## config.mk

```make
export PLATFORM = ihp-sg13g2
export DESIGN_NAME = subbytes_enc_iter
export DESIGN_NICKNAME = d
export VERILOG_FILES = /design/src/rtl/subbytes_enc_iter.sv
export SDC_FILE = /design/constraint.sdc
export NUM_CORES = 2
export LEC_CHECK = 0
export BUFFER_PORTS_ARGS = -buffer_cell sg13g2_buf_2
export CORE_AREA = 18 18 337 657
export CTS_CLUSTER_DIAMETER = 50
export CTS_CLUSTER_SIZE = 8
export DETAILED_ROUTE_END_ITERATION = 10
export DIE_AREA = 0 0 355 675
export PLACE_DENSITY_LB_ADDON = 0.15
export SLEW_MARGIN = 25
export SYNTH_ARGS = -nofsm -noshare
export SYNTH_HDL_FRONTEND = slang
export SYNTH_HIERARCHICAL = 1
export SYNTH_SLANG_ARGS = --single-unit
```

## constraint.sdc

```tcl
create_clock -name clk -period 8.55 [get_ports clk]
set_input_delay 0.4275 -clock clk [delete_from_list [all_inputs] [get_ports clk]]
set_output_delay 0.4275 -clock clk [all_outputs]
set_load 0.005 [all_outputs]
```

## src/rtl/subbytes_enc_iter.sv

```systemverilog
//------------------------------------------------------------------------------
// Module      : subbytes_enc_iter (with package subbytes_enc_iter_pkg and
//               leaf modules sbox / sboxi)
// Description : Iterative forward AES SubBytes on a 128-bit state.
//               BYTES_PER_CYCLE bytes are substituted per clock through
//               parallel sbox lanes, so one block takes 16/BYTES_PER_CYCLE
//               clocks. Valid/ready handshake on input and output; a new
//               block is only accepted once the previous result has been
//               taken (no overlap).
//
//               Optional feature macro: SUBBYTES_INV_EN
//                 defined   -> extra input 'inv', sampled with in_data at
//                              acceptance; inv=1 selects the inverse S-box
//                              (sboxi lanes) for that block.
//                 undefined -> forward substitution only, no sboxi lanes.
//
// Ports       : clk        in   1    rising-edge clock
//               rst_n      in   1    asynchronous active-low reset
//               in_valid   in   1    in_data is valid
//               in_ready   out  1    block can accept in_data (state IDLE)
//               in_data    in   128  byte0 = [127:120] ... byte15 = [7:0]
//               inv        in   1    (SUBBYTES_INV_EN only) inverse select
//               out_valid  out  1    out_data holds a completed result
//               out_ready  in   1    downstream accepts out_data
//               out_data   out  128  substituted state, same byte order
//               busy       out  1    block is in BUSY or DONE
//
// Revision    : 1.0 - initial release
//------------------------------------------------------------------------------
`timescale 1ns/1ps
`default_nettype none

package subbytes_enc_iter_pkg;

  // GF(2^8) multiply, AES polynomial x^8 + x^4 + x^3 + x + 1.
  function automatic logic [7:0] gf_mul(input logic [7:0] a, input logic [7:0] b);
    logic [7:0] p;
    logic [7:0] aa;
    p  = 8'h00;
    aa = a;
    for (int i = 0; i < 8; i++) begin
      if (b[i]) p = p ^ aa;
      aa = {aa[6:0], 1'b0} ^ (aa[7] ? 8'h1b : 8'h00);
    end
    return p;
  endfunction

  // Multiplicative inverse as x^254 (square-and-multiply over the exponent
  // bits 1111_1110). Maps 0 to 0, which is what the S-box needs.
  function automatic logic [7:0] gf_inv(input logic [7:0] x);
    logic [7:0] r;
    logic [7:0] sq;
    r  = 8'h01;
    sq = x;
    for (int i = 0; i < 8; i++) begin
      if (i != 0) r = gf_mul(r, sq);
      sq = gf_mul(sq, sq);
    end
    return r;
  endfunction

  // Forward affine map: b ^ rotl1 ^ rotl2 ^ rotl3 ^ rotl4 ^ 0x63.
  function automatic logic [7:0] affine_fwd(input logic [7:0] b);
    return b
         ^ {b[6:0], b[7]}
         ^ {b[5:0], b[7:6]}
         ^ {b[4:0], b[7:5]}
         ^ {b[3:0], b[7:4]}
         ^ 8'h63;
  endfunction

  // Inverse affine map: rotl1 ^ rotl3 ^ rotl6 ^ 0x05.
  function automatic logic [7:0] affine_inv(input logic [7:0] s);
    return {s[6:0], s[7]}
         ^ {s[4:0], s[7:5]}
         ^ {s[1:0], s[7:2]}
         ^ 8'h05;
  endfunction

endpackage

//------------------------------------------------------------------------------
// Forward AES S-box lane.
//------------------------------------------------------------------------------
module sbox (
  input  logic [7:0] a,
  output logic [7:0] c
);
  import subbytes_enc_iter_pkg::*;

  assign c = affine_fwd(gf_inv(a));
endmodule

`ifdef SUBBYTES_INV_EN
//------------------------------------------------------------------------------
// Inverse AES S-box lane.
//------------------------------------------------------------------------------
module sboxi (
  input  logic [7:0] a,
  output logic [7:0] c
);
  import subbytes_enc_iter_pkg::*;

  assign c = gf_inv(affine_inv(a));
endmodule
`endif

//------------------------------------------------------------------------------
// Top: iterative SubBytes engine.
//------------------------------------------------------------------------------
module subbytes_enc_iter #(
  parameter int BYTES_PER_CYCLE = 4
) (
  input  logic         clk,
  input  logic         rst_n,
  input  logic         in_valid,
  output logic         in_ready,
  input  logic [127:0] in_data,
`ifdef SUBBYTES_INV_EN
  input  logic         inv,
`endif
  output logic         out_valid,
  input  logic         out_ready,
  output logic [127:0] out_data,
  output logic         busy
);

  localparam int NUM_STEPS = 16 / BYTES_PER_CYCLE;
  localparam int CHUNK_W   = 8 * BYTES_PER_CYCLE;
  localparam int CNT_W     = (NUM_STEPS > 1) ? $clog2(NUM_STEPS) : 1;

  generate
    if (!(BYTES_PER_CYCLE == 1 || BYTES_PER_CYCLE == 2 || BYTES_PER_CYCLE == 4 ||
          BYTES_PER_CYCLE == 8 || BYTES_PER_CYCLE == 16)) begin : g_bad_bpc
      $error("subbytes_enc_iter: BYTES_PER_CYCLE must be 1, 2, 4, 8 or 16");
    end
  endgenerate

  typedef enum logic [1:0] {
    ST_IDLE = 2'd0,
    ST_BUSY = 2'd1,
    ST_DONE = 2'd2
  } state_t;

  state_t               r_state;
  state_t               w_state_nxt;
  logic [CNT_W-1:0]     r_step;
  logic [127:0]         r_work;
  logic [127:0]         w_work_nxt;
  logic [CHUNK_W-1:0]   w_chunk_in;
  logic [CHUNK_W-1:0]   w_chunk_out;
  logic [CHUNK_W-1:0]   w_chunk_fwd;
  logic                 w_accept;
  logic                 w_release;
  logic                 w_last_step;
`ifdef SUBBYTES_INV_EN
  logic                 r_inv;
  logic [CHUNK_W-1:0]   w_chunk_inv;
`endif

  assign in_ready    = (r_state == ST_IDLE);
  assign out_valid   = (r_state == ST_DONE);
  assign busy        = (r_state == ST_BUSY) || (r_state == ST_DONE);
  assign out_data    = r_work;

  assign w_accept    = in_valid && in_ready;
  assign w_release   = out_valid && out_ready;
  assign w_last_step = (r_step == CNT_W'(NUM_STEPS - 1));

  //--------------------------------------------------------------------------
  // FSM state register and next-state logic
  //--------------------------------------------------------------------------
  always_ff @(posedge clk or negedge rst_n) begin
    if (!rst_n) begin
      r_state <= ST_IDLE;
    end else begin
      r_state <= w_state_nxt;
    end
  end

  always_comb begin
    w_state_nxt = r_state;
    case (r_state)
      ST_IDLE: if (w_accept)    w_state_nxt = ST_BUSY;
      ST_BUSY: if (w_last_step) w_state_nxt = ST_DONE;
      ST_DONE: if (w_release)   w_state_nxt = ST_IDLE;
      default:                  w_state_nxt = ST_IDLE;
    endcase
  end

  //--------------------------------------------------------------------------
  // Chunk select / write-back. Step k owns bytes k*BPC .. k*BPC+BPC-1, which
  // sit MSB-first at bit offset 127 - k*CHUNK_W of the work register.
  //--------------------------------------------------------------------------
  always_comb begin
    w_chunk_in = '0;
    for (int k = 0; k < NUM_STEPS; k++) begin
      if (r_step == CNT_W'(k)) begin
        w_chunk_in = r_work[127 - k*CHUNK_W -: CHUNK_W];
      end
    end
  end

  always_comb begin
    w_work_nxt = r_work;
    for (int k = 0; k < NUM_STEPS; k++) begin
      if (r_step == CNT_W'(k)) begin
        w_work_nxt[127 - k*CHUNK_W -: CHUNK_W] = w_chunk_out;
      end
    end
  end

  //--------------------------------------------------------------------------
  // Substitution lanes, one per byte of the chunk (lane 0 = MSB byte).
  //--------------------------------------------------------------------------
  generate
    for (genvar j = 0; j < BYTES_PER_CYCLE; j++) begin : g_lane
      sbox u_sbox (
        .a (w_chunk_in [CHUNK_W - 1 - 8*j -: 8]),
        .c (w_chunk_fwd[CHUNK_W - 1 - 8*j -: 8])
      );
`ifdef SUBBYTES_INV_EN
      sboxi u_sboxi (
        .a (w_chunk_in [CHUNK_W - 1 - 8*j -: 8]),
        .c (w_chunk_inv[CHUNK_W - 1 - 8*j -: 8])
      );
`endif
    end
  endgenerate

`ifdef SUBBYTES_INV_EN
  // Direction is latched at acceptance so a later change on 'inv' cannot
  // mix forward and inverse bytes within one block.
  assign w_chunk_out = r_inv ? w_chunk_inv : w_chunk_fwd;
`else
  assign w_chunk_out = w_chunk_fwd;
`endif

  //--------------------------------------------------------------------------
  // Datapath: work register, step counter, direction flag
  //--------------------------------------------------------------------------
  always_ff @(posedge clk or negedge rst_n) begin
    if (!rst_n) begin
      r_work <= '0;
      r_step <= '0;
    end else begin
      case (r_state)
        ST_IDLE: begin
          if (w_accept) begin
            r_work <= in_data;
            r_step <= '0;
          end
        end
        ST_BUSY: begin
          r_work <= w_work_nxt;
          // Wraps to zero on the edge that enters DONE.
          r_step <= w_last_step ? '0 : r_step + CNT_W'(1);
        end
        default: begin
          // DONE holds the result stable under backpressure.
        end
      endcase
    end
  end

`ifdef SUBBYTES_INV_EN
  always_ff @(posedge clk or negedge rst_n) begin
    if (!rst_n) begin
      r_inv <= 1'b0;
    end else if (w_accept) begin
      r_inv <= inv;
    end
  end
`endif

endmodule

`default_nettype wire

```

==> flow_summary.toml <==
[placed_design]
dpl.cell_count = 12616
placed_cell_area_um2 = 136500
portBuffers = 262
dpl.hpwl_um = 311100
gp_congestion = 0.6330

[timing]
clock_skew_ns = 0.02079
fin_crit_sh = 1.118
fmax_mhz = 104.6
fin_crit_ns = 9.559
rsz0062_at_grt = "yes"
hold_violations = 0
tns_ns = -109.43
setup_ws_ns = -1.009
slew_headroom = 0.7847
finalSetupViolations = 128
drv_fanout = 1
worstMarginPinSlew_ns = 0.5399
slew_viol_final = 0

[clocking]
clk_pin_slew_ns = 0.02
root_buffer = "buf_16"
htree_levels = 5
clk-insertion-delay-late_ns = 0.32
cts_sinks = 132
cts_made_buffers = 49
hold_buffers = 0
cts_buffer_depth = 3
cts_tree = "built"

[yosys]
muxShareOfSynthArea = 0.08944
synth_top_cell_area_share = 0.2546
synth_common_cells = "xnor2_1 (1980), nor2_1 (1101), nand2_1 (858)"
synth_top_area_cell = "xnor2_1"
synthesis.area_um2 = 112900
synth_compound_area_frac = 0.1579
seq_area_frac_synth = 0.05729
yosys.area_share.simple = 0.2693
yosys_register_bits = 132
ys.flop_type = "dfrbpq_1"
synth_area_per_cell_um2 = 11.59
yosysMostFrequentCell = "xnor2_1"
yosys_warnings = 7
synth_comb_area_leader = "XOR/XNOR gates"
synthTopCellsByArea = "xnor2_1 (25%), mux2_1 (7.5%), nor2_1 (7.1%), xor2_1 (6.4%), dfrbpq_1 (5.7%)"
synthesis.nets = 9875
postSynthCellCount = 9743
synthXorXnorAreaFrac = 0.3184
synth_cell_types = 41

[finish]
stdcell_count = 13146
diodes = 0
fillers = 10585
final_cell_area_um2 = 143600
final_nets = 13276
area_growth_syn_to_layout_pct = 27.21
drive_gt1_frac = 0.1203

[setup_path]
cp.required_ns = 8.75
crit_arrival_ns = 9.76
r2r_slack_ns = -1.01
critPathKind = "reg -> reg"
r2r-start = "r_step[1]"
crit_path_frequent_cell = "xnor2_1"
cpMaxStageDelayCell = "mux4_1"
cp_max_fo = 8
r2r_cells = 77
start_kind = "flop"
r2r-end = "out_data[84]"
cp-end-kind = "flop"
cp_slowest_stage_delay_ns = 0.30
crit_start = "r_step[1]"

[route]
wl_metal2_um = 174600
avgRoutedWirePerCell_um = 28.12
vias = 85260
ant_nets = 0
dr_wl_metal3_um = 111700
viasPerCell = 6.486
drt_iter0_markers = 8956
totalWireLength_um = 369700
first_pass_iters = 5
metal4WireLength_um = 82680
drc_errors = 0

[grt]
grt_pass1_vias = 75625
gr-usage-all-layers = 0.1930
gr-total-overflow = 0
grt_pass1_wl_um = 543800
grt_max_degree = 17
antenna_found_initial = 0

[die]
die_area_um2 = 239600
coreArea_um2 = 202400
well_tap_count = 0
die_w_um = 355
ioPinCount = 263
initial_utilization = 0.5577
rows = 168
die_y_um = 675

[run_status]
violations = "fanout limit, setup timing"
outcome = "complete, but fails checks"

[flow_run]
drv_cap = 0

[min_path]
hold_depth = 2
whs_endpoint = "r_state[1]"
hp-start = "out_ready"
hold_path_class = "in -> reg"
-- cell usage in the layout (no fill, tap or decap), types with 187 or more instances in the layout --
master | Yosys | final
nand3_1 | 434 | 434
a22oi_1 | 249 | 249
buf_8 | 51 | 219
xor2_1 | 496 | 496
mux2_1 | 468 | 457
nor2_1 | 1101 | 1082
nor3_1 | 252 | 241
a21o_1 | 192 | 187
nand2_1 | 858 | 839
buf_2 | 346 | 953
o21ai_1 | 631 | 631
a21oi_1 | 538 | 503
buf_1 | 659 | 3266
xnor2_1 | 1980 | 1980
-- what timing repair did --
item | CTS | global route
hold endpoints to repair | 0 | 0
setup endpoints to repair | 128 | 128
pin swaps | 415 | 346
resized for setup | 200 | 84
setup buffers | 322 | 161
-- metal layers --
metal,global-route usage,share of wire,vias to the layer above
Metal1,-,-,39417
Metal3,0.2016,0.30,7582
Metal5,0,0.0017,-
Metal2,0.5282,0.47,38088
Metal4,0.08631,0.22,173
-- how the worst max path moves through the flow --
| stage | slack, ns | cells past startpoint | end |
|---|---|---|---|
| final | -1.01 | 77 | out_data[84] |
| after global placement | -1.23 | 63 | out_data[114] |
| after CTS | -0.69 | 66 | out_data[105] |
| after global routing | -1.56 | 69 | out_data[105] |
| after floorplan | -0.02 | 67 | out_data[17] |
| after detailed placement | -1.40 | 62 | out_data[19] |
-- area by class of cell --
type / count / area (um^2) / area share
multi-input combinational: 8276 / 94790 / 0.6602
clock buffer: 49 / 2223 / 0.01548
timing repair buffer: 4554 / 39350 / 0.2741
inverter: 131 / 729.4 / 0.005080
sequential: 132 / 6470 / 0.04506
clock inverter: 4 / 21.77 / 0.0001516
-- kinds of logic (layout without fill, tap and decap cells) --
family	Yosys count	in the layout
mux	512	512
xor+xnor	2476	2476
simple gates	3535	3535
buf+inv	1335	4738
compound gates	1753	1753
flops	132	132
-- metrics by stage --
step	utilization	setup WS, ns	hold WS (ns)
after floorplan	-	-0.01833	0.3165
after global placement	0.6743	-1.235	0.3184
after detailed placement	0.6743	-1.404	0.3271
after CTS	0.7021	-0.6862	0.2153
after global routing	0.7094	-1.556	0.1792
final	0.7094	-1.009	0.2539
-- registers in the layout (all words and copies together) (netlist names) --
signal / count
out_data: 128
r_state: 2
r_step: 2
-- worst max-delay path, delay by kind of cell (launching register included) --
kind | cells | cell delay [ns]
xor+xnor | 21 | 2.91
buf+inv | 28 | 2.91
simple gates | 16 | 1.71
compound gates | 9 | 1.08
mux | 3 | 0.58
flops | 1 | 0.21
Power is left out: the tool's default activity adds up to more than one toggle a clock period on the data nets, which glitch-free logic cannot reach.
